--- src/rtl/vlc_pkg.sv ---
// Shared types and helpers for the VLC bit packer.
// Word geometry, packer states and the code-length mask.
package vlc_pkg;

  localparam int WORD_W   = 32;
  localparam int MAX_CODE = 64;

  typedef enum logic {
    RUN,
    FLUSH
  } state_t;

  function automatic logic [MAX_CODE-1:0] mask(input logic [6:0] n);
    if (n >= 7'(MAX_CODE)) return '1;
    return (64'd1 << n) - 64'd1;
  endfunction

endpackage

--- src/rtl/vlc_word_fifo.sv ---
// Word FIFO: in-order pair write, single read, registered head.
// free counts a read happening in the same cycle.
module vlc_word_fifo
  import vlc_pkg::*;
#(
  parameter int DEPTH = 8
) (
  input  logic                     clk,
  input  logic                     rst,
  input  logic [1:0]               wr_n,
  input  logic [WORD_W-1:0]        wr_a,
  input  logic [WORD_W-1:0]        wr_b,
  input  logic                     rd,
  output logic [$clog2(DEPTH):0]   free,
  output logic                     valid,
  output logic [WORD_W-1:0]        head
);

  localparam int AW = $clog2(DEPTH);

  logic [WORD_W-1:0] mem [DEPTH];
  logic [AW-1:0]     rp;
  logic [AW-1:0]     wp;
  logic [AW-1:0]     rp_n;
  logic [AW:0]       count;
  logic [AW:0]       cnt_r;
  logic [AW:0]       count_n;
  logic              rd_go;
  logic [WORD_W-1:0] head_n;

  always_comb begin
    rd_go   = rd && valid;
    cnt_r   = count - (AW+1)'(rd_go);
    rp_n    = rp + AW'(rd_go);
    count_n = cnt_r + (AW+1)'(wr_n);
    free    = (AW+1)'(DEPTH) - cnt_r;
    // When nothing older survives the read, the new head is the first write.
    if (cnt_r == '0) head_n = (wr_n != 2'd0) ? wr_a : '0;
    else             head_n = mem[rp_n];
  end

  always_ff @(posedge clk or posedge rst) begin
    if (rst) begin
      rp    <= '0;
      wp    <= '0;
      count <= '0;
      valid <= 1'b0;
      head  <= '0;
    end else begin
      rp    <= rp_n;
      wp    <= wp + AW'(wr_n);
      count <= count_n;
      valid <= count_n != '0;
      head  <= head_n;
    end
  end

  always_ff @(posedge clk) begin
    if (wr_n != 2'd0) mem[wp] <= wr_a;
    if (wr_n == 2'd2) mem[wp + AW'(1)] <= wr_b;
  end

endmodule

--- src/rtl/vlc_bit_packer.sv ---
// Packs 0..64-bit codes MSB-first into 32-bit words with flush padding.
// Completed words go through a small FIFO toward the slice writer.
module vlc_bit_packer
  import vlc_pkg::*;
#(
  parameter int DEPTH = 8
) (
  input  logic              clock,
  input  logic              reset,
  input  logic              in_enable,
  input  logic [63:0]       in_val,
  input  logic [63:0]       in_size,
  input  logic              in_flush,
  output logic              in_busy,
  output logic              out_valid,
  output logic [WORD_W-1:0] out_word,
  input  logic              out_ready,
  output logic              flush_done,
  output logic [31:0]       words_written,
  output logic              overflow_err,
  output logic              size_err
);

  localparam int AW = $clog2(DEPTH);

  state_t      state;
  state_t      state_n;
  // At most 31 bits survive between cycles, so only those are stored.
  logic [30:0] acc;
  logic [4:0]  cnt;

  logic [6:0]  sz;
  logic        size_bad;
  logic        take;
  logic        fits;
  logic [94:0] stream;
  logic [6:0]  total;
  logic [1:0]  k;
  logic [4:0]  rem;
  logic [63:0] words_hi;
  logic [30:0] keep;
  logic [30:0] acc_a;
  logic [4:0]  cnt_a;
  logic [1:0]  nw;
  logic [31:0] pad;

  logic [1:0]  wr_n;
  logic [31:0] wr_a;
  logic [31:0] wr_b;
  logic [30:0] acc_n;
  logic [4:0]  cnt_n;
  logic        done_n;
  logic        ovf_set;
  logic        serr_set;
  logic [AW:0] free;

  vlc_word_fifo #(.DEPTH(DEPTH)) u_fifo (
    .clk   (clock),
    .rst   (reset),
    .wr_n  (wr_n),
    .wr_a  (wr_a),
    .wr_b  (wr_b),
    .rd    (out_ready),
    .free  (free),
    .valid (out_valid),
    .head  (out_word)
  );

  always_comb begin
    sz       = in_size[6:0];
    size_bad = in_enable && ((|in_size[63:7]) || sz > 7'd64);
    take     = state == RUN && in_enable && !size_bad && sz != 7'd0;
    stream   = ({64'b0, acc} << sz) | {31'b0, in_val & mask(sz)};
    total    = {2'b0, cnt} + sz;
    k        = total[6:5];
    rem      = total[4:0];
    words_hi = 64'(stream >> rem);
    fits     = free >= (AW+1)'(k);
    keep     = 31'(mask({2'b0, rem}));

    acc_a = acc;
    cnt_a = cnt;
    nw    = 2'd0;
    if (take && fits) begin
      acc_a = stream[30:0] & keep;
      cnt_a = rem;
      nw    = k;
    end
    pad = {acc_a, 1'b0} << (5'd31 - cnt_a);

    wr_n     = nw;
    wr_a     = (k == 2'd2) ? words_hi[63:32] : words_hi[31:0];
    wr_b     = words_hi[31:0];
    acc_n    = acc_a;
    cnt_n    = cnt_a;
    state_n  = state;
    done_n   = 1'b0;
    ovf_set  = 1'b0;
    serr_set = 1'b0;

    unique case (state)
      RUN: begin
        ovf_set  = take && !fits;
        serr_set = size_bad;
        if (in_flush) begin
          if (cnt_a == 5'd0) begin
            done_n = 1'b1;
          end else if (nw != 2'd2 && free > (AW+1)'(nw)) begin
            if (nw == 2'd0) wr_a = pad;
            else            wr_b = pad;
            wr_n   = nw + 2'd1;
            acc_n  = '0;
            cnt_n  = '0;
            done_n = 1'b1;
          end else begin
            state_n = FLUSH;
          end
        end
      end
      FLUSH: begin
        ovf_set = in_enable;
        if (free != '0) begin
          wr_n    = 2'd1;
          wr_a    = pad;
          acc_n   = '0;
          cnt_n   = '0;
          done_n  = 1'b1;
          state_n = RUN;
        end
      end
    endcase
  end

  always_ff @(posedge clock or posedge reset) begin
    if (reset) begin
      state         <= RUN;
      acc           <= '0;
      cnt           <= '0;
      flush_done    <= 1'b0;
      words_written <= '0;
      overflow_err  <= 1'b0;
      size_err      <= 1'b0;
    end else begin
      state         <= state_n;
      acc           <= acc_n;
      cnt           <= cnt_n;
      flush_done    <= done_n;
      words_written <= words_written + 32'(wr_n);
      overflow_err  <= overflow_err | ovf_set;
      size_err      <= size_err | serr_set;
    end
  end

  assign in_busy = state == FLUSH;

endmodule

--- config.mk ---
export PLATFORM = ihp-sg13g2
export DESIGN_NAME = vlc_bit_packer
export DESIGN_NICKNAME = d
export VERILOG_FILES = /design/src/rtl/vlc_pkg.sv /design/src/rtl/vlc_word_fifo.sv /design/src/rtl/vlc_bit_packer.sv
export SDC_FILE = /design/constraint.sdc
export NUM_CORES = 2
export LEC_CHECK = 0
export ABC_AREA = 1
export ABC_CLOCK_PERIOD_IN_PS = 4650
export BUFFER_PORTS_ARGS = -buffer_cell sg13g2_buf_4
export CAP_MARGIN = 20
export CORE_MARGIN = 20
export CORE_UTILIZATION = 55
export CTS_BUF_LIST = sg13g2_buf_16
export DETAILED_ROUTE_END_ITERATION = 7
export PLACE_DENSITY = 0.83
export SLEW_MARGIN = 15
export SYNTH_ARGS = -nofsm -noshare
export SYNTH_HDL_FRONTEND = slang
export SYNTH_SLANG_ARGS = --single-unit
export TNS_END_PERCENT = 20
--- constraint.sdc ---
create_clock -name clock -period 4.65 [get_ports clock]
set_input_delay 1.1625 -clock clock [delete_from_list [all_inputs] [get_ports clock]]
set_output_delay 1.1625 -clock clock [all_outputs]
set_load 0.05 [all_outputs]
--- ihp-sg13g2_excerpts/config.mk ---
# Some lines of ihp-sg13g2/config.mk
# The design's config.mk overrides what is set with ?=.
export DONT_USE_CELLS += \
sg13g2_lgcp_1 \
sg13g2_sighold \
sg13g2_slgcp_1 \
sg13g2_dfrbp_2
export CORE_MARGIN ?= 17.5
export PLACE_DENSITY ?= 0.65
export MIN_ROUTING_LAYER    ?= Metal2
export MAX_ROUTING_LAYER    ?= Metal5
--- ihp-sg13g2_excerpts/tech.lef ---
# Some lines of ihp-sg13g2/lef/sg13g2_tech.lef
LAYER Metal2
  TYPE ROUTING ;
  DIRECTION VERTICAL ;
  PITCH 0.48 ;
  WIDTH 0.20 ;
END Metal2
LAYER Metal3
  TYPE ROUTING ;
  DIRECTION HORIZONTAL ;
  PITCH 0.42 ;
  WIDTH 0.20 ;
END Metal3
LAYER Metal4
  TYPE ROUTING ;
  DIRECTION VERTICAL ;
  PITCH 0.48 ;
  WIDTH 0.20 ;
END Metal4
LAYER Metal5
  TYPE ROUTING ;
  DIRECTION HORIZONTAL ;
  PITCH 0.42 ;
  WIDTH 0.20 ;
END Metal5
# Some lines of ihp-sg13g2/lef/sg13g2_stdcell.lef
SITE CoreSite
  CLASS CORE ;
  SIZE 0.48 BY 3.78 ;
END CoreSite
--- ihp-sg13g2_excerpts/setRC.tcl ---
# Some lines of ihp-sg13g2/setRC.tcl
# kohm/um and pF/um, for estimates until the routed wires are extracted.
set_layer_rc -layer Metal2 -resistance 2.53519E-03 -capacitance 1.69121E-04
set_layer_rc -layer Metal3 -resistance 1.54329E-03 -capacitance 1.82832E-04
set_layer_rc -layer Metal4 -resistance 6.31424E-04 -capacitance 1.66454E-04
set_layer_rc -layer Metal5 -resistance 6.84051E-04 -capacitance 8.57431E-05
set_wire_rc -signal -resistance 2.07259E-03 -capacitance 1.73072E-04
set_wire_rc -clock -resistance 2.48603E-03 -capacitance 1.44812E-04
--- ihp-sg13g2_excerpts/cells.lib ---
/* Excerpt of the cell library that the flow read, with its values unchanged. It holds, for a
   selection of cell families, the type with the most instances after synthesis. It also covers part
   of the worst setup path after layout. Delay tables are given for some arcs of that path, cut to
   the rows and columns near its slews and loads. Further tables are examples, with their first few
   index points only. Other cells, attributes and tables are omitted. */
/* ihp-sg13g2/lib/sg13g2_stdcell_typ_1p20V_25C.lib */
library (sg13g2_stdcell_typ_1p20V_25C) {
  delay_model : table_lookup;
  capacitive_load_unit (1,pf);
  leakage_power_unit : "1pW";
  time_unit : "1ns";
  voltage_unit : "1V";
  input_threshold_pct_fall : 50;
  input_threshold_pct_rise : 50;
  nom_temperature : 25;
  nom_voltage : 1.2;
  output_threshold_pct_fall : 50;
  output_threshold_pct_rise : 50;
  slew_lower_threshold_pct_fall : 20;
  slew_lower_threshold_pct_rise : 20;
  slew_upper_threshold_pct_fall : 80;
  slew_upper_threshold_pct_rise : 80;
  operating_conditions (sg13g2_stdcell_typ_1p20V_25C) {
    process : 1;
    temperature : 25;
    voltage : 1.2;
  }
  lu_table_template (TIMING_DELAY_7x7ds1) {
    variable_1 : input_net_transition;
    variable_2 : total_output_net_capacitance;
  }
  power_lut_template (passive_POWER_7x1ds1) {
    variable_1 : input_transition_time;
  }
  cell (sg13g2_a21oi_1) {
    area : 9.072;
    cell_leakage_power : 114.477;
    pin (Y) {
      direction : "output";
      function : "!((A1*A2)+B1)";
      max_capacitance : 0.3;
      timing () {
        related_pin : "A1";
        timing_sense : negative_unate;
        timing_type : combinational;
        cell_rise (TIMING_DELAY_7x7ds1) {
          index_1 ("0.0186, 0.0966");
          index_2 ("0.001, 0.0234, 0.039");
          values ( \
            "0.0469102, 0.178703, 0.268736", \
            "0.0726478, 0.211162, 0.301619" \
          );
        }
      }
    }
    pin (A1) {
      direction : "input";
      capacitance : 0.00301392;
    }
    pin (A2) {
      direction : "input";
      capacitance : 0.00304949;
    }
    pin (B1) {
      direction : "input";
      capacitance : 0.00287829;
    }
  }
  cell (sg13g2_buf_4) {
    area : 14.5152;
    pin (X) {
      direction : "output";
      function : "A";
      max_capacitance : 1.2;
      timing () {
        related_pin : "A";
        timing_sense : positive_unate;
        timing_type : combinational;
        cell_fall (TIMING_DELAY_7x7ds1) {
          index_1 ("0.0966, 0.174, 0.3294");
          index_2 ("0.001, 0.0936");
          values ( \
            "0.0998451, 0.165055", \
            "0.124525, 0.191821", \
            "0.159644, 0.231784" \
          );
        }
      }
    }
    pin (A) {
      direction : "input";
      capacitance : 0.00370215;
    }
  }
  cell (sg13g2_dfrbpq_1) {
    area : 48.9888;
    cell_leakage_power : 510.516;
    pin (Q) {
      direction : "output";
      function : "IQ";
      max_capacitance : 0.3;
    }
    pin (CLK) {
      direction : "input";
      capacitance : 0.00276968;
      internal_power () {
        rise_power (passive_POWER_7x1ds1) {
          index_1 ("0.0186, 0.0966");
          values ( \
            "0.0110468, 0.0106605" \
          );
        }
      }
    }
    pin (D) {
      direction : "input";
      capacitance : 0.00141962;
    }
    pin (RESET_B) {
      direction : "input";
      capacitance : 0.00508666;
    }
    ff (IQ,IQN) {
      clear : "RESET_B'";
      clocked_on : "CLK";
      next_state : "D";
    }
  }
  cell (sg13g2_inv_1) {
    area : 5.4432;
    cell_leakage_power : 63.0032;
    pin (Y) {
      direction : "output";
      function : "!(A)";
      max_capacitance : 0.3;
      timing () {
        related_pin : "A";
        timing_sense : negative_unate;
        timing_type : combinational;
        cell_fall (TIMING_DELAY_7x7ds1) {
          index_1 ("0.0186, 0.0966, 0.174");
          index_2 ("0.001, 0.0234, 0.039");
          values ( \
            "0.0198838, 0.0721482, 0.106608", \
            "0.0396842, 0.11785, 0.155482", \
            "0.0504068, 0.151895, 0.196172" \
          );
        }
      }
    }
    pin (A) {
      direction : "input";
      capacitance : 0.00286745;
    }
  }
  cell (sg13g2_nand2_1) {
    area : 7.2576;
    cell_leakage_power : 81.2456;
    pin (Y) {
      direction : "output";
      function : "!(A*B)";
      max_capacitance : 0.3;
      timing () {
        related_pin : "A";
        timing_sense : negative_unate;
        timing_type : combinational;
        cell_fall (TIMING_DELAY_7x7ds1) {
          index_1 ("0.0186, 0.0966");
          index_2 ("0.001, 0.0234, 0.039");
          values ( \
            "0.0301493, 0.124142, 0.187883", \
            "0.0529312, 0.165599, 0.230177" \
          );
        }
      }
    }
    pin (A) {
      direction : "input";
      capacitance : 0.00288593;
    }
    pin (B) {
      direction : "input";
      capacitance : 0.00297812;
    }
  }
  cell (sg13g2_nor2b_1) {
    area : 9.072;
    pin (Y) {
      direction : "output";
      function : "!(A+!B_N)";
      max_capacitance : 0.3;
      timing () {
        related_pin : "A";
        timing_sense : negative_unate;
        timing_type : combinational;
        cell_rise (TIMING_DELAY_7x7ds1) {
          index_1 ("0.0186, 0.0966, 0.174");
          index_2 ("0.0234, 0.039, 0.0648");
          values ( \
            "0.168088, 0.258256, 0.406608", \
            "0.20336, 0.293643, 0.442558", \
            "0.236802, 0.328509, 0.477004" \
          );
        }
      }
    }
    pin (A) {
      direction : "input";
      capacitance : 0.00292348;
    }
    pin (B_N) {
      direction : "input";
      capacitance : 0.00226593;
    }
  }
  cell (sg13g2_o21ai_1) {
    area : 9.072;
    cell_leakage_power : 126.64;
    pin (Y) {
      direction : "output";
      function : "!((A1+A2)*B1)";
      max_capacitance : 0.3;
      timing () {
        related_pin : "A2";
        timing_sense : negative_unate;
        timing_type : combinational;
        cell_rise (TIMING_DELAY_7x7ds1) {
          index_1 ("0.0186, 0.0966");
          index_2 ("0.001, 0.0234");
          values ( \
            "0.0584838, 0.216364", \
            "0.0878974, 0.251992" \
          );
        }
      }
    }
    pin (A1) {
      direction : "input";
      capacitance : 0.00337155;
    }
    pin (A2) {
      direction : "input";
      capacitance : 0.0033406;
    }
    pin (B1) {
      direction : "input";
      capacitance : 0.00320963;
    }
  }
}
## Yosys cells after proc, flatten, opt, wreduce, memory -nomap -nowiden

Memory sizes are Yosys's and may differ from the RTL's.
Cells that the tools add are included.

| storage, ports and cells | value |
|---|---|
| bits in registers | 115 |
| RAM bits | 256 |
| input port bits | 133 |
| output and inout port bits | 69 |
| logic and storage cells | 113 |
| memories | 1 |

| operators by class | value |
|---|---|
| $add $sub $neg | 12 |
| magnitude comparators | 4 |
| eq/ne operators | 3 |
| shift operators | 5 |
| muxes and demuxes | 51 |
| bitwise gates (word level) | 6 |
| reduce and logical (&&, ||, !) cells | 19 |

Memories:

| memory | words | bits a word | rd ports | clocked after Yosys merged registers in | wr ports | line | RTL |
|---|---|---|---|---|---|---|---|
| u_fifo.mem | 8 | 32 | 1 | 0 | 2 | vlc_word_fifo.sv:21 | `logic [WORD_W-1:0] mem [DEPTH];` |

Operator list:

| operator | count |
|---|---|
| $mux W32 | 13 |
| $mux W31 | 5 |
| $mux W64 | 2 |
| $or A95 B64 Y95 | 1 |
| $shl A31 B7 Y95 | 1 |
| $shr A95 B5 Y64 | 1 |
| $and A64 B64 Y64 | 1 |
| $pmux W32 S2 | 1 |
| $shl A1 B7 Y64 const A | 1 |
| $sub A64 B1 Y64 const B | 1 |
| $pmux W31 S2 | 1 |
| $reduce_or A57 Y1 | 1 |
| $add A32 B2 Y32 | 1 |
| $shl A32 B5 Y32 | 1 |
| $and A31 B31 Y31 | 1 |
| $shl A1 B5 Y31 const A | 1 |
| $sub A31 B1 Y31 const B | 1 |
| $mux W5 | 5 |
| $mux W1 | 14 |
| $mux W2 | 5 |
| $pmux W5 S2 | 1 |
| $logic_and A1 B1 Y1 | 8 |
| $reduce_bool A4 Y1 | 2 |
| $add A5 B7 Y7 | 1 |
| 25 further kinds | 30 |

## Longest topological paths before layout

| depth | value |
|---|---|
| depth in word-level cells | 17 |
| mapped depth | 46 |

## Hierarchy

Synthesis repeated with hierarchy kept, for this count alone.

| second synthesis, totals | value |
|---|---|
| cell total of the unflattened synthesis | 4749 |
| area, all modules | 56450.4 µm² |

Modules (own cells, without submodules):

| module | instances | cells an instance | area an instance (µm²) | seq. area each (µm²) |
|---|---|---|---|---|
| vlc_word_fifo | 1 | 2137 | 30915.3 | 14647.7 |
| vlc_bit_packer | 1 | 2612 | 25535.1 | 3527.2 |

## Least setup slack after synthesis

OpenSTA, ideal clock, no wires.

| timing path | value |
|---|---|
| path type | input to register |
| start point | input in_size[0] |
| end point | register words_written[29] |
| arrival | 4.496 ns |
| data required time | 4.531 ns |
| slack | 0.035 ns |
| cell stages on the path | 44 |
| path through | buf_8 > nand2_2 > o21ai_1 > nand2_2 > nand2_2 > nand2_2 > nand2_2 > nand2_2 > nand2_2 > xnor2_1 > nand2_2 > nand2_2 > nand2_2 > buf_8 > nand2_2 > buf_8 > nand2_1 > nand2_1 > (+8 left out) > buf_4 > nor2b_2 > nand2_2 > nand2_2 > nand4_1 > buf_2 > nor3_2 > nand4_1 > buf_4 > nor3_2 > nand4_1 > buf_4 > nor3_2 > nand4_1 > buf_2 > nor3_2 > nand3_1 > nand2_1 |

| on the way | value |
|---|---|
| word-level cells in the longest chain between the ends | 15 |
| elaborated cells between the ends (all ways) | 23 |
| classes of those cells | 3 x add/sub; 3 x order compare; 1 x eq/ne; 7 x mux; 9 x reduce/logical |

Ends and longest elaborated chain:

| item | line | RTL |
|---|---|---|
| start, declared | vlc_bit_packer.sv:12 | `input logic [63:0] in_size,` |
| parallel branches: the longest is 13 deep, another holds $add A5 B7 Y7 | -- |  |
| $pmux W2 S2 * | vlc_bit_packer.sv:101 | `unique case (state)` |
| $add A32 B2 Y32 * | vlc_bit_packer.sv:148 | `words_written <= words_written + 32'(wr_n);` |
| end signal, assigned | vlc_bit_packer.sv:148 |  |
| end, declared | vlc_bit_packer.sv:19 | `output logic [31:0] words_written,` |

Mark *: on every way between the ends.

## The excerpt's cells in the synthesized netlist

Instances and area:

| cell | count | area of all instances (µm²) |
|---|---|---|
| o21ai_1 | 896 | 8128.5 |
| nand2_1 | 589 | 4274.7 |
| a21oi_1 | 524 | 4753.7 |
| inv_1 | 486 | 2645.4 |
| dfrbpq_1 | 371 | 18174.8 |
| nor2b_1 | 23 | 208.7 |
| buf_4 | 15 | 217.7 |
| other types (29) | 1754 | 16531.7 |
| all cells | 4658 | 54935.3 |

## Worst setup path after layout, arc by arc

With extracted wires. A load is pins plus wire; the timer also models wire resistance, so a delay can differ from the table's value at that load.

| start of the path | value |
|---|---|
| path type | input to register |
| arrival at the input port | 1.1625 ns |

Arc by arc:

| cell | arc | edge in and out | input wire delay (ns) | slew at the input (ns) | fanout | load (pF) | arc delay (ns) | output arrival (ns) |
|---|---|---|---|---|---|---|---|---|
| buf_4 | A -> X | rise -> rise | 0.0001 | 0.0001 | 8 | 0.0468 | 0.0979 | 1.2605 |
| buf_2 | A -> X | rise -> rise | 0.0005 | 0.0607 | 7 | 0.0264 | 0.1154 | 1.3763 |
| buf_2 | A -> X | rise -> rise | 0.0001 | 0.0639 | 8 | 0.0422 | 0.1408 | 1.5173 |
| buf_1 | A -> X | rise -> rise | 0.0011 | 0.0950 | 8 | 0.0318 | 0.1718 | 1.6902 |
| buf_2 | A -> X | rise -> rise | 0.0003 | 0.1354 | 8 | 0.0402 | 0.1670 | 1.8575 |
| mux2_1 | S -> X | rise -> fall | 0.0006 | 0.0922 | 2 | 0.0160 | 0.2141 | 2.0722 |
| a21oi_1 | A2 -> Y | fall -> rise | 0.0003 | 0.0733 | 2 | 0.0100 | 0.1288 | 2.2013 |
| nand2b_1 | A_N -> Y | rise -> rise | 0.0001 | 0.1079 | 1 | 0.0049 | 0.1001 | 2.3015 |
| o21ai_1 | B1 -> Y | rise -> fall | 0.0000 | 0.0472 | 2 | 0.0108 | 0.0825 | 2.3840 |
| a21oi_1 | A1 -> Y | fall -> rise | 0.0002 | 0.0885 | 2 | 0.0160 | 0.1619 | 2.5461 |
| nor2_1 | B -> Y | rise -> fall | 0.0003 | 0.1578 | 1 | 0.0054 | 0.0708 | 2.6172 |
| nor2b_1 | A -> Y | fall -> rise | 0.0001 | 0.0522 | 3 | 0.0237 | 0.1850 | 2.8023 |
| (+9 left out) | -- | -- | -- | -- | -- | -- | -- | -- |
| inv_1 | A -> Y | rise -> fall | 0.0000 | 0.0828 | 2 | 0.0125 | 0.0738 | 3.6225 |
| o21ai_1 | A2 -> Y | fall -> rise | 0.0001 | 0.0560 | 1 | 0.0042 | 0.0954 | 3.7180 |
| inv_1 | A -> Y | rise -> fall | 0.0000 | 0.0851 | 2 | 0.0178 | 0.0926 | 3.8107 |
| nand2_1 | A -> Y | fall -> rise | 0.0002 | 0.0746 | 1 | 0.0050 | 0.0522 | 3.8630 |
| nand3_1 | A -> Y | rise -> fall | 0.0000 | 0.0504 | 2 | 0.0165 | 0.1515 | 4.0146 |
| nand2_1 | A -> Y | fall -> rise | 0.0004 | 0.1564 | 1 | 0.0039 | 0.0652 | 4.0802 |
| nand3_1 | C -> Y | rise -> fall | 0.0000 | 0.0509 | 1 | 0.0035 | 0.0833 | 4.1634 |
| nand2b_1 | B -> Y | fall -> rise | 0.0000 | 0.0583 | 1 | 0.0034 | 0.0473 | 4.2107 |
| nand2_1 | A -> Y | rise -> fall | 0.0000 | 0.0358 | 2 | 0.0190 | 0.1138 | 4.3246 |
| buf_4 | A -> X | fall -> fall | 0.0005 | 0.1184 | 5 | 0.0280 | 0.1258 | 4.4510 |
| o21ai_1 | A2 -> Y | fall -> rise | 0.0002 | 0.0378 | 1 | 0.0053 | 0.0965 | 4.5476 |
| o21ai_1 | B1 -> Y | rise -> fall | 0.0000 | 0.0910 | 1 | 0.0058 | 0.0737 | 4.6214 |

| end of the path | value |
|---|---|
| arrival | 4.6215 ns |
| data required time | 4.8053 ns |
| slack | 0.1838 ns |

==> impl_metrics.tcl <==
set metrics [dict create \
    combinationalPowerShare 0.324 \
    start_util 0.561 \
    clockPowerShare 0.259 \
    layout_commonest_cell "o21ai_1" \
    syn_area_um2 54900 \
    ys.flop_type "dfrbpq_1" \
    coreArea_um2 97900 \
    drcViolationCount 0 \
    dieWidth_um 356 \
    hold_viol 0 \
    drive_gt1_frac 0.0774 \
    clock_skew_ps 12.9 \
    min_from "words_written[25]$_DFF_PP0_" \
    pin_count 202 \
    wirelength_mm 161 \
    area_growth_pct 17.1 \
    seq_power_share 0.417 \
    firstDrtPassIters 5 \
    ys_types 36 \
    yosysSeqAreaShare 0.331 \
    cellPowerDensity_nw_per_um2 167 \
    cts.sinks 371 \
    num_rows 82 \
    slew_headroom 0.771 \
    cp_slowest_stage_delay_ps 210 \
    vdd_ir_drop_max_mv 6.22 \
    hold_class "reg -> reg" \
    r2r_slack_ps 960 \
    grt_pass1_vias 34300 \
    cts-htree-levels 3 \
    wl_per_cell_um 29.6 \
    crit_fanout 8 \
    fmax_mhz 224 \
    diodes 0 \
    crit_required_ps 4810 \
    worst_slew_pin_slew_ps 574 \
    ctsHoldBuffers 0 \
    fin_util 0.657 \
    die_area_um2 127000 \
    final_nets 5574 \
    holdPathEnd "words_written[25]$_DFF_PP0_" \
    wl_metal4_mm 18.8 \
    grt_max_degree 9 \
    synth.avg_cell_area_um2 11.8 \
    p_total_mw 10.7 \
    swShare 0.317 \
    yosysWarnings 1 \
    stdcell_area_um2 64400 \
    ant_nets 0 \
    dr.first_iter.drc_count 3708 \
    vias_per_cell 6.71 \
    power_switching_mw 3.41 \
    cpMaxStageDelayCell "mux2_1" \
    hold_depth 1 \
    outcome "complete, no violations" \
    numCtsBuffers 56 \
    cts_tree "done" \
    place_area_um2 61500 \
    timing.final.ws_setup_ps 184 \
    p_int_mw 7.33 \
    metal3_length_mm 73.1 \
    slew_viol_final 0 \
    clk_path_buf_depth 3 \
    crit_arrival_ps 4620 \
    drv_fanout 0 \
    place_ws_ps -144 \
    place.gp.congestion 0.643 \
    port_buffers 201 \
    startpoint_type "input port" \
    ys_seq_elements 371 \
    layout_common_cells "896 x o21ai_1, 646 x buf_1, 584 x nand2_1" \
    p_leak_nw 2430 \
    cpMostUsedCell "o21ai_1" \
    track_usage 0.160 \
    via_count 36500 \
    max-cap-violations 0 \
    setup_viol 0 \
    place_hpwl_mm 133 \
    path_class "in -> reg" \
    reg2reg_to "u_fifo.mem[7][22]$_DFFE_PP_" \
    grt_pass1_wl_mm 240 \
    endpoint_kind "register" \
    period_share 0.960 \
    n_tap_cell 0 \
    antenna_found_initial 0 \
    worst_r2r_startpoint "cnt[0]$_DFF_PP0_" \
    top_layer "Metal5" \
    clockRootBuffer "buf_16" \
    die_h_um 356 \
    clkLatencyLatePin_ps 290 \
    wl_metal2_mm 66.5 \
    overflow 0 \
    r2r_cells 32 \
    synthCells 4658 \
    clk_pin_slew_ps 20 \
    period_needed_ps 4470 \
    fin_hold_ws_ps 296 \
]
[worst max path at each step]
stage | from | to | slack, ps | cells after the start
after floorplan | in_size[0] | words_written[29]$_DFF_PP0_ | 30 | 44
after global placement | in_size[2] | words_written[29]$_DFF_PP0_ | 40 | 34
after detailed placement | in_size[27] | words_written[29]$_DFF_PP0_ | -140 | 27
after CTS | in_size[27] | words_written[30]$_DFF_PP0_ | 90 | 27
after global routing | in_size[2] | words_written[30]$_DFF_PP0_ | -30 | 34
final | in_size[0] | u_fifo.mem[2][8]$_DFFE_PP_ | 180 | 33
[stage by stage]
step	TNS, ps	instances
after floorplan	0	4913
after CTS	0	5430
after global placement	0	5372
after global routing	-66.6	5441
after detailed placement	-1650	5372
final	0	5441
[power groups by stage]
stage | registers, mW | clock network, mW | logic [mW]
final | 4.48 | 2.78 | 3.48
after CTS | 4.48 | 2.78 | 3.38
after global placement | 4.50 | 0 | 3.31
after floorplan | 4.73 | 0 | 1.95
after detailed placement | 4.51 | 0 | 3.36
after global routing | 4.48 | 2.89 | 3.77
[repair_timing]
item                       in CTS  in global routing
setup endpoints to repair       0                259
setup buffers                   0                 11
gates resized for setup         0                 26
[routing by layer]
layer | track usage | up-vias
Metal5 | 0.00581 | -
Metal4 | 0.0183 | 202
Metal3 | 0.266 | 2571
Metal2 | 0.360 | 16500
Metal1 | - | 17200
[flip-flops by register name (all words and copies together) (netlist names), 3 cells and up]
signal	count
u_fifo.mem	256
u_fifo.head	32
words_written	32
acc	31
cnt	5
u_fifo.count	4
u_fifo.rp	3
u_fifo.wp	3
[final cells by class]
cell class                      instances  area (um^2)
Clock buffer                           58         2630
Fill cell                            5273        33500
Inverter                              501         2770
Multi-Input combinational cell       3341        30500
Sequential cell                       371        18200
Tie cell                              256         1860
Timing Repair Buffer                  914         8450
[worst max-delay path: cells and delay by family]
| kind | cells | cell delay (ps) |
|---|---|---|
| compound gates | 10 | 990 |
| buf+inv | 10 | 1190 |
| mux | 1 | 210 |
| simple gates | 12 | 1080 |
[cell usage after synthesis, types with 5 or more instances]
cell | count | area, um^2
o21ai_1 | 896 | 8130
nand2_1 | 589 | 4270
a21oi_1 | 524 | 4750
inv_1 | 486 | 2650
dfrbpq_1 | 371 | 18200
buf_1 | 368 | 2670
nor2_1 | 346 | 2510
a22oi_1 | 221 | 2400
nand3_1 | 208 | 1890
nand2b_1 | 180 | 1630
mux2_1 | 62 | 1120
and2_1 | 51 | 463
buf_2 | 50 | 454
a221oi_1 | 38 | 552
nand2_2 | 37 | 403
a21o_1 | 35 | 445
nor3_1 | 30 | 272
nor2b_1 | 23 | 209
xnor2_1 | 23 | 334
xor2_1 | 18 | 261
buf_4 | 15 | 218
nand4_1 | 15 | 163
nor4_1 | 15 | 163
inv_2 | 13 | 94.3
buf_8 | 10 | 236
nor2_2 | 9 | 98.0
and3_1 | 7 | 88.9
nor3_2 | 5 | 81.6
[cells by family after synthesis]
logic type	synth area share
AOI/OAI and AO/OA	0.297
and+or+nand+nor	0.224
buffers and inverters	0.116
DFF	0.331
muxes	0.0205
xor gates and xnor gates	0.0108
other	0.000132
Note: power is estimated with default switching activity, not from simulation.
